## src/rtl/multi_voice_player.sv

```systemverilog
// Time-multiplexed N-voice clip player: fractional phase per voice, loop/one-shot, saturating mix.
// Define PLAYER_LERP_EN for linear interpolation (3 cycles/voice); default is nearest-lower sample (2 cycles/voice).
module multi_voice_player #(
    parameter  int CLIP_LEN   = 1024,
    parameter  int NUM_VOICES = 4,
    parameter  int INC_W      = 16,
    parameter  int FRAC_BITS  = 12,
    localparam int AW         = $clog2(CLIP_LEN),
    localparam int PW         = AW + FRAC_BITS,
    localparam int VW         = (NUM_VOICES > 1) ? $clog2(NUM_VOICES) : 1
) (
    input  logic                  mclk,
    input  logic                  rst,
    input  logic                  sample_tick,
    output logic [AW-1:0]         rd_addr,
    input  logic signed [15:0]    rd_data,
    input  logic                  note_valid,
    output logic                  note_ready,
    input  logic [VW-1:0]         note_voice,
    input  logic                  note_on,
    input  logic [INC_W-1:0]      note_inc,
    input  logic                  note_oneshot,
    output logic signed [15:0]    mix_sample,
    output logic                  mix_valid,
    output logic [NUM_VOICES-1:0] voice_active,
    output logic                  overrun
);

    localparam int ACC_W = 16 + $clog2(NUM_VOICES) + 1;
    localparam int SUM_W = ((PW > INC_W) ? PW : INC_W) + 1;
    localparam logic [SUM_W-1:0]        PHASE_END = SUM_W'(CLIP_LEN) << FRAC_BITS;
    localparam logic signed [ACC_W-1:0] SAT_MAX   = ACC_W'(32767);
    localparam logic signed [ACC_W-1:0] SAT_MIN   = ACC_W'(-32768);

    typedef enum logic [2:0] {
        S_IDLE,
        S_RD0,
        S_RD1,
        S_CALC,
        S_OUT
    } state_t;

    state_t                  state;
    logic [VW-1:0]           v;
    logic signed [ACC_W-1:0] acc;
    logic [PW-1:0]           phase [NUM_VOICES];
    logic [INC_W-1:0]        inc   [NUM_VOICES];
    logic [NUM_VOICES-1:0]   oneshot;

    logic                    note_fire;
    logic [PW-1:0]           cur_phase;
    logic [AW-1:0]           idx0;
    logic [VW-1:0]           nxt_v;
    logic [AW-1:0]           nxt_idx;
    logic                    last_voice;
    logic signed [16:0]      interp;
    logic signed [ACC_W-1:0] contrib;
    logic signed [ACC_W-1:0] acc_sum;
    logic signed [15:0]      sat_sample;
    logic [SUM_W-1:0]        phase_sum;

    assign note_ready = (state == S_IDLE);
    assign note_fire  = note_valid && note_ready;
    assign cur_phase  = phase[v];
    assign last_voice = (v == VW'(NUM_VOICES - 1));

    // A note for voice 0 in the tick cycle must already steer the first read address.
    assign idx0 = (note_fire && note_on && note_voice == '0) ? '0 : phase[0][PW-1:FRAC_BITS];

    always_comb begin
        nxt_v   = v + VW'(1);
        nxt_idx = '0;
        for (int i = 0; i < NUM_VOICES; i++) begin
            if (nxt_v == VW'(i)) nxt_idx = phase[i][PW-1:FRAC_BITS];
        end
    end

`ifdef PLAYER_LERP_EN
    localparam int PROD_W = 18 + FRAC_BITS;

    logic signed [15:0]       s0_q;
    logic signed [15:0]       s1;
    logic [AW-1:0]            cur_idx;
    logic [FRAC_BITS-1:0]     cur_frac;
    logic signed [16:0]       diff;
    logic signed [PROD_W-1:0] prod;
    logic signed [PROD_W-1:0] step;

    always_comb begin
        cur_idx  = cur_phase[PW-1:FRAC_BITS];
        cur_frac = cur_phase[FRAC_BITS-1:0];
        // One-shot voices never blend the last sample with the start of the clip.
        s1       = (oneshot[v] && cur_idx == AW'(CLIP_LEN - 1)) ? s0_q : rd_data;
        diff     = 17'(s1) - 17'(s0_q);
        prod     = PROD_W'(diff) * PROD_W'($signed({1'b0, cur_frac}));
        step     = prod >>> FRAC_BITS;
        interp   = 17'(s0_q) + $signed(step[16:0]);
    end
`else
    always_comb begin
        interp = 17'(rd_data);
    end
`endif

    always_comb begin
        contrib   = voice_active[v] ? ACC_W'(interp) : '0;
        acc_sum   = acc + contrib;
        phase_sum = SUM_W'(cur_phase) + SUM_W'(inc[v]);
        if (acc_sum > SAT_MAX)      sat_sample = 16'sh7fff;
        else if (acc_sum < SAT_MIN) sat_sample = 16'sh8000;
        else                        sat_sample = acc_sum[15:0];
    end

    always_ff @(posedge mclk or posedge rst) begin
        if (rst) begin
            state        <= S_IDLE;
            v            <= '0;
            acc          <= '0;
            rd_addr      <= '0;
            mix_sample   <= '0;
            mix_valid    <= 1'b0;
            overrun      <= 1'b0;
            voice_active <= '0;
            oneshot      <= '0;
            // NOTE: the per-voice arrays are a handful of flops, not a RAM, so they take the reset too.
            for (int i = 0; i < NUM_VOICES; i++) begin
                phase[i] <= '0;
                inc[i]   <= '0;
            end
`ifdef PLAYER_LERP_EN
            s0_q         <= '0;
`endif
        end else begin
            mix_valid <= 1'b0;
            if (sample_tick && state != S_IDLE) overrun <= 1'b1;

            case (state)
                S_IDLE: begin
                    if (note_fire) begin
                        for (int i = 0; i < NUM_VOICES; i++) begin
                            if (note_voice == VW'(i)) begin
                                inc[i]          <= note_inc;
                                oneshot[i]      <= note_oneshot;
                                voice_active[i] <= note_on;
                                if (note_on) phase[i] <= '0;
                            end
                        end
                    end
                    if (sample_tick) begin
                        acc     <= '0;
                        v       <= '0;
                        rd_addr <= idx0;
                        state   <= S_RD0;
                    end
                end

`ifdef PLAYER_LERP_EN
                S_RD0: begin
                    rd_addr <= cur_idx + AW'(1);
                    state   <= S_RD1;
                end

                S_RD1: begin
                    s0_q  <= rd_data;
                    state <= S_CALC;
                end
`else
                S_RD0: state <= S_CALC;
`endif

                S_CALC: begin
                    acc <= acc_sum;
                    if (voice_active[v]) begin
                        if (oneshot[v] && phase_sum >= PHASE_END) begin
                            voice_active[v] <= 1'b0;
                            phase[v]        <= '0;
                        end else begin
                            phase[v] <= phase_sum[PW-1:0];
                        end
                    end
                    if (last_voice) begin
                        mix_sample <= sat_sample;
                        mix_valid  <= 1'b1;
                        state      <= S_OUT;
                    end else begin
                        v       <= nxt_v;
                        rd_addr <= nxt_idx;
                        state   <= S_RD0;
                    end
                end

                S_OUT:   state <= S_IDLE;
                default: state <= S_IDLE;
            endcase
        end
    end

endmodule

```

## config.mk

```make
export PLATFORM = ihp-sg13g2
export DESIGN_NAME = multi_voice_player
export DESIGN_NICKNAME = d
export VERILOG_FILES = /design/src/rtl/multi_voice_player.sv
export SDC_FILE = /design/constraint.sdc
export NUM_CORES = 1
export LEC_CHECK = 0
export ABC_CLOCK_PERIOD_IN_PS = 6900
export BUFFER_PORTS_ARGS = -buffer_cell sg13g2_buf_2
export CORE_ASPECT_RATIO = 1.25
export CORE_MARGIN = 20
export CORE_UTILIZATION = 56
export DETAILED_ROUTE_END_ITERATION = 12
export PLACE_DENSITY = 0.73
export SYNTH_ARGS = -nofsm -noshare
export SYNTH_HDL_FRONTEND = slang
export SYNTH_SLANG_ARGS = --single-unit
export TNS_END_PERCENT = 20
```

## constraint.sdc

```tcl
create_clock -name mclk -period 6.9 [get_ports mclk]
set_input_delay 1.38 -clock mclk [delete_from_list [all_inputs] [get_ports mclk]]
set_output_delay 1.38 -clock mclk [all_outputs]
set_load 0.005 [all_outputs]
```

==> impl_results.md, run 1 <==
- Outcome: completed
- Max-fanout violation count: 0
- Top cell type by total area after synthesis: dfrbpq_1
- Total of endpoints with negative setup slack in the final report: 0
- Startpoint of the most critical setup path: v[0]
- X dimension of the die: 214.7 um
- Nature of the critical path endpoint: register
- Most common cell after layout, fill and taps aside: dfrbpq_1
- Total die area: 0.05545 mm^2
- Total global routing overflow: 0
- Largest net degree at the start of global routing: 9
- Post-placement setup slack: 2.825 ns
- FP Rows: 57
- Relative contribution of the clock network to total power: 18.9%
- Seq pwr share: 46.7%
- Net count after synthesis: 1215
- Number of global-route vias before repair: 8969
- CTS Buffer Depth: 3
- Register area share after synthesis: 48.64%
- Setup TNS: 0 ns
- Slew at the pin closest to its max-slew limit: 0.4715 ns
- Root buffer selected by CTS: buf_8
- Sequential cell area: 0.01039 mm^2
- Worst supply voltage drop on vdd: 2.614 mV
- TritonCTS clock tree: done
- Total global routing track utilization: 9.491%
- Initial antenna violation count: 0
- Port bufs: 72
- Hold-critical path depth: 2
- Count of final max-slew check failures: 0
- Synthesized instance count: 1175
- Drt first pass iters: 5
- Final routed wirelength across all metal layers: 39.74 mm
- Internal Pwr Total: 3.712 mW
- Worst relative slew slack: 81.19%
- Clock Latency Late Sink: 0.30 ns
- Routed length on Metal2: 21.81 mm
- Total clock buffers created by CTS: 32
- Warning count from the yosys run: 1
- Reg-to-reg setup timing slack: 3.05 ns
- Maximum operating frequency: 0.2599 GHz
- Part of the total power dissipated in combinational logic: 34.4%
- CTS H-tree depth: 2
- Die height: 258.3 um
- Fin crit share: 55.75%
- Commonest cells after routing, fill and taps aside: dfrbpq_1, o21ai_1, nand2_1
- Path class of the lowest-slack min-delay path: reg2reg
- Number of synthesized register bits: 212
- Fill cells: 1843
- CTS sink cnt: 212
- Critical path arrival: 4.01 ns
- Syn avg cell area: 18.17 um^2
- Max_cap viols: 0
- Net switching power of the design: 1.522 mW
- Clock Pin Slew Worst Setup and Hold Paths: 0.03 ns
- Number of setup buffers added after CTS: 0
- Worst endpoint required time: 7.07 ns
- Beginning of the worst register-to-register path: v[0]
- Largest fanout of any net on the critical path: 8
- DRC: 0
- Hold_buf cts: 0
- Final design utilization: 61.67%
- Capturing instance or port of the critical path: phase[36]
- Final period demand of the worst path: 3.847 ns
- Count of cells along the worst register-to-register path: 17
- Number of vias after detailed routing: 8891
- Proportion of layout cells with a drive suffix above 1: 9.203%
- Number of vias per cell after detailed routing: 6.876
- End of the worst register-to-register path: phase[36]
- Total half-perimeter wirelength after legalization and detailed placement: 30.52 mm
- Post-cts sizing count: 0
- Last weighted congestion value of the routability-driven placer: 0.4887
- Type of the setup path with the least slack: reg2reg
- Synthesis-to-finish area growth: 8.429%
- ANT nets after route: 0
- Footprint of the multi-input gates: 0.009740 mm^2
- Hold Violations, Final: 0
- Placeable core region: 0.03754 mm^2
- Startpoint type of the worst setup path: register
- Most used flip-flop cell after synthesis: dfrbpq_1
- Share of the synthesized area in the top cell type: 48.64%
- Switching share of power: 29.07%
- Effective utilization at floorplan: 56.87%
- Static Leakage: 1052 nW
- Area contributors post-synth: dfrbpq_1, mux4_1, o21ai_1
- RSZ-0062 raised after global routing: no
- Tapcells inserted: 0
- Post-detailed-route wirelength per cell: 30.74 um
- Fin nets: 1333
- Final setup margin: 3.053 ns
- Ant diodes: 0
- Total standard cell area after synthesis: 0.02135 mm^2
- Cell area power density: 226.1 mW/mm^2
- Routed wl Metal3: 16.65 mm
- Number of primary I/O pins: 73
- Setup clock skew after layout: 0.007948 ns
- Initial DRC Count: 564
- Netlist cell types: 39
- Global-route wire length before repair: 61.68 mm
- Detail Route Metal4 WL: 1.279 mm
## worst max-delay path: stages, from the launching register on
cell	delay (ns)
dfrbpq_1	0.25
buf_1	0.27
buf_1	0.23
buf_1	0.34
buf_1	0.30
mux4_1	0.21
nor2_1	0.08
nor3_1	0.20
nand3b_1	0.12
nand3_1	0.11
nand3_1	0.12
a221oi_1	0.34
nand3_1	0.22
or2_1	0.24
nand2b_1	0.15
buf_1	0.22
buf_1	0.21
o21ai_1	0.09
## cell families (layout without fill, tap and decap cells)
| logic type | Yosys count | in the layout | synth area share (%) |
|---|---|---|---|
| AOI/OAI and AO/OA | 265 | 265 | 12.14 |
| and+or+nand+nor | 378 | 378 | 14.69 |
| DFF | 212 | 212 | 48.64 |
| muxes | 121 | 121 | 14.02 |
| buffers and inverters | 129 | 247 | 5.745 |
| xor gates and xnor gates | 70 | 70 | 4.759 |
## cell usage after synthesis (12+ instances only)
cell type	instances
a21o_1	22
a21oi_1	45
a221oi_1	12
a22oi_1	18
and2_1	32
buf_1	54
buf_2	17
buf_8	13
dfrbpq_1	212
inv_1	33
mux2_1	81
mux4_1	40
nand2_1	165
nand2b_1	20
nand3_1	24
nor2_1	56
nor2b_1	13
nor3_1	12
o21ai_1	166
or2_1	23
xnor2_1	48
xor2_1	22
## power groups by stage
stage	combinational (mW)	clock (mW)	sequential, mW
global route	1.97	1.04	2.48
detailed placement	1.78	0	2.46
finish	1.80	0.991	2.45
global placement	1.76	0	2.45
floorplan	1.46	0	2.39
CTS	1.80	0.993	2.45
## registers in the layout, indices dropped and copies added (netlist names), 2 cells and up
name	count
phase	88
inc	64
acc	19
mix_sample	16
rd_addr	10
oneshot	4
voice_active	4
state	3
v	2
## area by class of cell
type / instances / share of cell area (%)
clock buffers: 33 / 5.995
clock inverters: 1 / 0.04702
inverters: 36 / 0.9169
multi-input cells: 834 / 42.07
flip-flops and latches: 212 / 44.86
repair buffers: 177 / 6.113
## metrics by stage
stage               instances  area, um^2  total power, mW  hold WS, ns
floorplan                1175       21350            3.848       0.2622
global placement         1259       21750            4.214       0.2712
detailed placement       1259       21750            4.244       0.2751
CTS                      1293       23150            5.238       0.2831
global route             1293       23150            5.487       0.2901
finish                   1293       23150            5.234       0.2795
## how the worst min path moves through the flow
stage / endpoint / startpoint / slack [ns]
global placement: phase[33] / phase[33] / 0.27
global route: overrun / overrun / 0.29
floorplan: phase[44] / phase[44] / 0.26
detailed placement: overrun / overrun / 0.28
finish: rd_addr[5] / rd_addr[5] / 0.28
CTS: rd_addr[5] / rd_addr[5] / 0.28
## layer usage
layer | share of wire (%) | vias up | global-route usage, %
Metal5 | 0.013 | - | 0
Metal4 | 3.2 | 2 | 0.1043
Metal3 | 42 | 194 | 14.18
Metal2 | 55 | 4187 | 24.85
Metal1 | - | 4508 | -
No activity file was read; power rests on OpenSTA's default activity.
==> run 2, diff against run 1 <==
ABC_CLOCK_PERIOD_IN_PS = 3480   (was 6900)
CORE_UTILIZATION = 55   (was 56)
PLACE_DENSITY = 0.74   (was 0.73)
clock period = 3.48 ns   (was 6.9 ns; I/O delays follow)
==> impl_results.md, run 2 (synthesis gave the netlist of run 1 again) <==
- Outcome: completed
- Most common cell after layout, fill and taps aside: dfrbpq_1
- Count of final max-slew check failures: 0 (unchanged)
- Root buffer selected by CTS: buf_8
- Number of setup buffers added after CTS: 0 (unchanged)
- Fin crit share: 86.90% (+31 points)
- Hold Violations, Final: 0 (unchanged)
- Number of flip-flops under the largest register name: 88 (unchanged)
- Global-route wire length before repair: 62.61 mm (+1.5%)
- Clock Latency Late Sink: 0.30 ns (about the same)
- Worst supply voltage drop on vdd: 4.025 mV (+54%)
- Beginning of the worst register-to-register path: v[0]
- Number of buffers and inverters on the critical path: 4 (-2)
- Number of global-route vias before repair: 9032 (+0.70%)
- Total half-perimeter wirelength after legalization and detailed placement: 30.48 mm (-0.14%)
- Max_cap viols: 0 (unchanged)
- Largest net degree at the start of global routing: 9 (unchanged)
- Total global routing overflow: 0 (unchanged)
- Maximum operating frequency: 0.3307 GHz (+27%)
- Final period demand of the worst path: 3.024 ns (-0.8231 ns)
- Worst-path cell with the longest stage delay: buf_1
- Static Leakage: 1060 nW (+0.77%)
- Switching share of power: 29.08% (about the same)
- Highest-utilization routing layer at the global route stage: Metal2
- Metal4 Track Usage GR: 0.05450% (-0.050 points)
- Tot Pwr: 10.39 mW (+99%)
- Final design utilization: 61.30% (-0.37 points)
- Path class of the lowest-slack min-delay path: reg2reg
- Synthesis-to-finish area growth: 8.676%
- Proportion of layout cells with a drive suffix above 1: 9.546% (+0.34 points)
- Post-Place Cells: 1265 (+0.48%)
- Launch instance of the worst min-delay path: rd_addr[6]
- DRC: 0 (unchanged)
- Fin nets: 1339 (+0.45%)
- Critical path's largest stage delay: 0.31 ns (-0.03 ns)
- Global Route Metal3 Usage: 13.40% (-0.78 points)
- Post-placement setup slack: 0.2833 ns (-2.542 ns)
- Number of non-filler instances in the completed layout: 1299 (+0.46%)
- CTS Buffer Depth: 3 (unchanged)
- Fin Hold WS: 0.2795 ns (-0.000007000 ns)
- CTS sink cnt: 212 (unchanged)
- Family of cells with the greatest summed delay on the critical path: buffers and inverters
- Setup clock skew after layout: 0.004648 ns (-0.003299 ns)
- Worst relative slew slack: 83.38% (+2.2 points)
- Placement-stage cell area: 0.02181 mm^2 (+0.24%)
- Registers with the highest flip-flop counts: phase x88, inc x64, acc x19
- Top register by number of flip-flops: phase
- Ant diodes: 0 (unchanged)
- Total of endpoints with negative setup slack in the final report: 0 (unchanged)
- Critical path arrival: 3.20 ns (-0.81 ns)
- Hold_buf cts: 0 (unchanged)
- Reg-to-reg setup timing slack: 0.46 ns (-2.60 ns)
- CTS H-tree depth: 2 (unchanged)
- Finished Cell Area: 0.02320 mm^2 (+0.23%)
- Port bufs: 72 (unchanged)
- Number of primary I/O pins: 73 (unchanged)
- Cell Chain, Critical Path: buf_1, buf_1, mux4_1, or2_1, inv_1, o21ai_1, o21ai_1, nor2b_1, a221oi_1, nand3_1, or2_1, nand2b_1, buf_1, o21ai_1
- Die height: 260.3 um (+0.76%)
- Setup TNS: 0 ns (unchanged)
- Initial DRC Count: 580 (+2.8%)
- Last weighted congestion value of the routability-driven placer: 0.5225 (+6.9%)
- Total die area: 0.05628 mm^2 (+1.5%)
- Nature of the critical path endpoint: register
- Startpoint type of the worst setup path: register
- TritonCTS clock tree: done
- Hold-critical path depth: 2 (unchanged)
- Final setup margin: 0.4560 ns (-2.597 ns)
- Initial antenna violation count: 0 (unchanged)
- Placeable core region: 0.03785 mm^2 (+0.83%)
- Type of the setup path with the least slack: reg2reg
- Count of cells along the worst register-to-register path: 14 (-3)
- Drt first pass iters: 5 (unchanged)
- Seq pwr share: 46.5% (-0.2 points)
- Largest fanout of any net on the critical path: 8 (unchanged)
- X dimension of the die: 216.2 um (+0.74%)
- Tapcells inserted: 0 (unchanged)
- Net switching power of the design: 3.023 mW (+99%)
- Worst endpoint required time: 3.65 ns (-3.42 ns)
- Metal2 Track Usage GR: 24.89% (+0.043 points)
- Part of the total power dissipated in combinational logic: 34.6% (+0.2 points)
- Endpoint, Worst Hold: rd_addr[6]
- Relative contribution of the clock network to total power: 18.9% (about the same)
- Effective utilization at floorplan: 56.41% (-0.47 points)
- Slew at the pin closest to its max-slew limit: 0.4168 ns (-0.05477 ns)
- Number of vias after detailed routing: 8999 (+1.2%)
- Cell area power density: 447.9 mW/mm^2 (+98%)
- RSZ-0062 raised after global routing: no
- Commonest cells after routing, fill and taps aside: dfrbpq_1, o21ai_1, nand2_1
- Internal Pwr Total: 7.370 mW (+99%)
- Final routed wirelength across all metal layers: 40.05 mm (+0.79%)
- Post-cts sizing count: 0 (unchanged)
- Post-detailed-route wirelength per cell: 30.83 um (+0.32%)
- End of the worst register-to-register path: phase[26]
- FP Rows: 57 (unchanged)
- Number of vias per cell after detailed routing: 6.928 (+0.75%)
- Total global routing track utilization: 9.256% (-0.23 points)
- Max-fanout violation count: 0 (unchanged)
- Total clock buffers created by CTS: 32 (unchanged)
- Clock Pin Slew Worst Setup and Hold Paths: 0.03 ns (about the same)
- ANT nets after route: 0 (unchanged)
[run 2: power groups by stage]
stage               registers [mW]  clock network [mW]  logic [mW]
detailed placement            4.86                   0        3.56
finish                        4.83                1.96        3.60
floorplan                     4.71                   0        2.90
global placement              4.84                   0        3.49
CTS                           4.83                1.97        3.59
global route                  4.90                2.05        3.93
[run 2: area by class of cell]
type	instances	area, um^2
multi-input cells	834	9740
repair buffers	183	1466
inverters	36	214.1
flip-flops and latches	212	10390
clock buffers	33	1388
clock inverters	1	10.89
fillers	1885	14650
[run 2: per-layer routing]
metal,up-vias,wire [um]
Metal1,4521,-
Metal3,223,16470
Metal2,4253,22190
Metal5,-,9
Metal4,2,1384
[run 2: worst max-delay path by stage]
stage / startpoint / to / slack, ns / cells after the start
2_1_floorplan: rst / acc[0] / 0.75 / 1
3_3_place_gp: rd_data[1] / mix_sample[6] / 0.37 / 15
3_5_place_dp: rd_data[3] / mix_sample[4] / 0.28 / 14
4_1_cts: v[1] / phase[25] / 0.43 / 13
5_1_grt: v[0] / phase[23] / 0.17 / 14
6_report: v[0] / phase[26] / 0.46 / 14
[run 2: worst min-delay path, cell delays in order, from the launching register on]
cell and delay, ns:
dfrbpq_1 0.17, nand2_1 0.04, o21ai_1 0.04
==> run 3, diff against run 2 <==
CORE_UTILIZATION = 56   (was 55)
CTS_BUF_LIST = sg13g2_buf_8   (was unset)
PLACE_DENSITY = 0.76   (was 0.74)
==> impl_results.md, run 3 (synthesis gave the netlist of run 1 again) <==
- Outcome: completed
- Number of vias per cell after detailed routing: 6.905 (-0.33%)
- CTS sink cnt: 212 (unchanged)
- Largest net degree at the start of global routing: 9 (unchanged)
- Number of primary I/O pins: 73 (unchanged)
- Type of the setup path with the least slack: in2reg
- Number of global-route vias before repair: 9010 (-0.24%)
- Reg-to-reg setup timing slack: 0.49 ns (+0.03 ns)
- Post-detailed-route wirelength per cell: 30.54 um (-0.96%)
- Tapcells inserted: 0 (unchanged)
- Uppermost routed layer: Metal5
- Drt first pass iters: 5 (unchanged)
- Commonest cells after routing, fill and taps aside: dfrbpq_1, o21ai_1, nand2_1
- Last weighted congestion value of the routability-driven placer: 0.4941 (-5.4%)
- Hold_buf cts: 0 (unchanged)
- Final design utilization: 60.24% (-1.1 points)
- Worst endpoint required time: 3.61 ns (-0.04 ns)
- FP Rows: 57 (unchanged)
- Proportion of layout cells with a drive suffix above 1: 9.762% (+0.22 points)
- Number of non-filler instances in the completed layout: 1301 (+0.15%)
- Capturing instance or port of the critical path: mix_sample[0]
- Final period demand of the worst path: 3.073 ns (+0.04858 ns)
- Largest fanout of any net on the critical path: 8 (unchanged)
- Die height: 258.3 um (-0.76%)
- Max-fanout violation count: 0 (unchanged)
- Post-Place Cells: 1267 (+0.16%)
- Total global routing overflow: 0 (unchanged)
- Count of final max-slew check failures: 0 (unchanged)
- Initial DRC Count: 550 (-5.2%)
- Fin Hold WS: 0.2811 ns (+0.001657 ns)
- Number of flip-flops under the largest register name: 88 (unchanged)
- Worst relative slew slack: 82.72% (-0.66 points)
- Path class of the lowest-slack min-delay path: reg2reg
- Number of setup buffers added after CTS: 0 (unchanged)
- Total die area: 0.05545 mm^2 (-1.5%)
- Static Leakage: 1069 nW (+0.82%)
- Synthesis-to-finish area growth: 5.914%
- Final routed wirelength across all metal layers: 39.73 mm (-0.81%)
- Cell area power density: 428.6 mW/mm^2 (-4.3%)
- Beginning of the worst register-to-register path: v[0]
- Count of cells along the worst register-to-register path: 14 (unchanged)
- Clock Pin Slew Worst Setup and Hold Paths: 0.03 ns (about the same)
- Critical path arrival: 3.21 ns (about the same)
- Slew at the pin closest to its max-slew limit: 0.4332 ns (+0.01644 ns)
- Hold Violations, Final: 0 (unchanged)
- Registers with the highest flip-flop counts: phase x88, inc x64, acc x19
- Total of endpoints with negative setup slack in the final report: 0 (unchanged)
- Total clock buffers created by CTS: 32 (unchanged)
- Global-route wire length before repair: 61.55 mm (-1.7%)
- Ant diodes: 0 (unchanged)
- ANT nets after route: 0 (unchanged)
- Initial antenna violation count: 0 (unchanged)
- Setup clock skew after layout: 0.006529 ns (+0.001881 ns)
- Routed length on Metal2: 21.48 mm (-3.2%)
- Post-cts sizing count: 0 (unchanged)
- End of the worst register-to-register path: phase[25]
- Setup TNS: 0 ns (unchanged)
- CTS Buffer Depth: 3 (unchanged)
- CTS H-tree depth: 2 (unchanged)
- Port bufs: 72 (unchanged)
- Startpoint type of the worst setup path: input pin
- Worst supply voltage drop on vdd: 4.254 mV (+5.7%)
- Fin nets: 1341 (+0.15%)
- Root buffer selected by CTS: buf_8
- Fin crit share: 88.29% (+1.4 points)
- Max_cap viols: 0 (unchanged)
- Placeable core region: 0.03754 mm^2 (-0.82%)
- TritonCTS clock tree: done
- Most common cell after layout, fill and taps aside: dfrbpq_1
- Effective utilization at floorplan: 56.87% (+0.47 points)
- Detail Route Metal4 WL: 1.486 mm (+7.4%)
- Total half-perimeter wirelength after legalization and detailed placement: 30.81 mm (+1.1%)
- Maximum operating frequency: 0.3255 GHz (-1.6%)
- Clock Latency Late Sink: 0.27 ns (-0.03 ns)
- Startpoint of the most critical setup path: rd_data[1]
- RSZ-0062 raised after global routing: no
- Number of vias after detailed routing: 8983 (-0.18%)
- X dimension of the die: 214.7 um (-0.73%)
- Top register by number of flip-flops: phase
- Total global routing track utilization: 9.394% (+0.14 points)
- DRC: 0 (unchanged)
- Nature of the critical path endpoint: register
- Routed wl Metal3: 16.76 mm (+1.8%)
run 3: worst min-delay path by stage:
stage | from | endpoint | cells past startpoint
3_3_place_gp | phase[25] | phase[25] | 2
2_1_floorplan | phase[44] | phase[44] | 2
3_5_place_dp | phase[71] | phase[71] | 2
5_1_grt | phase[52] | phase[52] | 2
4_1_cts | phase[71] | phase[71] | 2
6_report | rd_addr[2] | rd_addr[2] | 2
run 3: per-layer routing:
metal / up-vias / track usage [%]
Metal2: 4276 / 24.61
Metal5: - / 0
Metal1: 4518 / -
Metal3: 187 / 13.89
Metal4: 2 / 0.2648
run 3: worst max-delay path, cell delays in order:
cell and delay [ns]:
buf_2 0.07, or2_1 0.11, a221oi_1 0.37, nand2_2 0.19
nand4_1 0.08, nand3_1 0.17, or4_1 0.25, a221oi_1 0.22
mux2_1 0.21, xnor2_1 0.14, nand4_1 0.25, and2_1 0.19
buf_1 0.16, a22oi_1 0.10
run 3: stage by stage:
step / setup slack (ns) / instance area (um^2) / power [mW]
floorplan: 0.7546 / 21350 / 7.605
global placement: 0.2526 / 21830 / 8.338
detailed placement: 0.1671 / 21830 / 8.427
CTS: 0.4549 / 22610 / 9.715
global route: 0.1814 / 22610 / 10.18
finish: 0.4075 / 22610 / 9.693
run 3: area by class of cell:
class | instances | area [um^2]
Fill cell | 1888 | 14930
Clock buffer | 33 | 778.4
Sequential cell | 212 | 10390
Clock inverter | 1 | 10.89
Multi-Input combinational cell | 834 | 9740
Inverter | 36 | 214.1
Timing Repair Buffer | 185 | 1486
run 3: power breakdown:
group,internal (mW),switching (mW)
Sequential,4.46,0.356
Clock,0.702,0.591
Combinational,1.63,1.95
Total,6.80,2.89
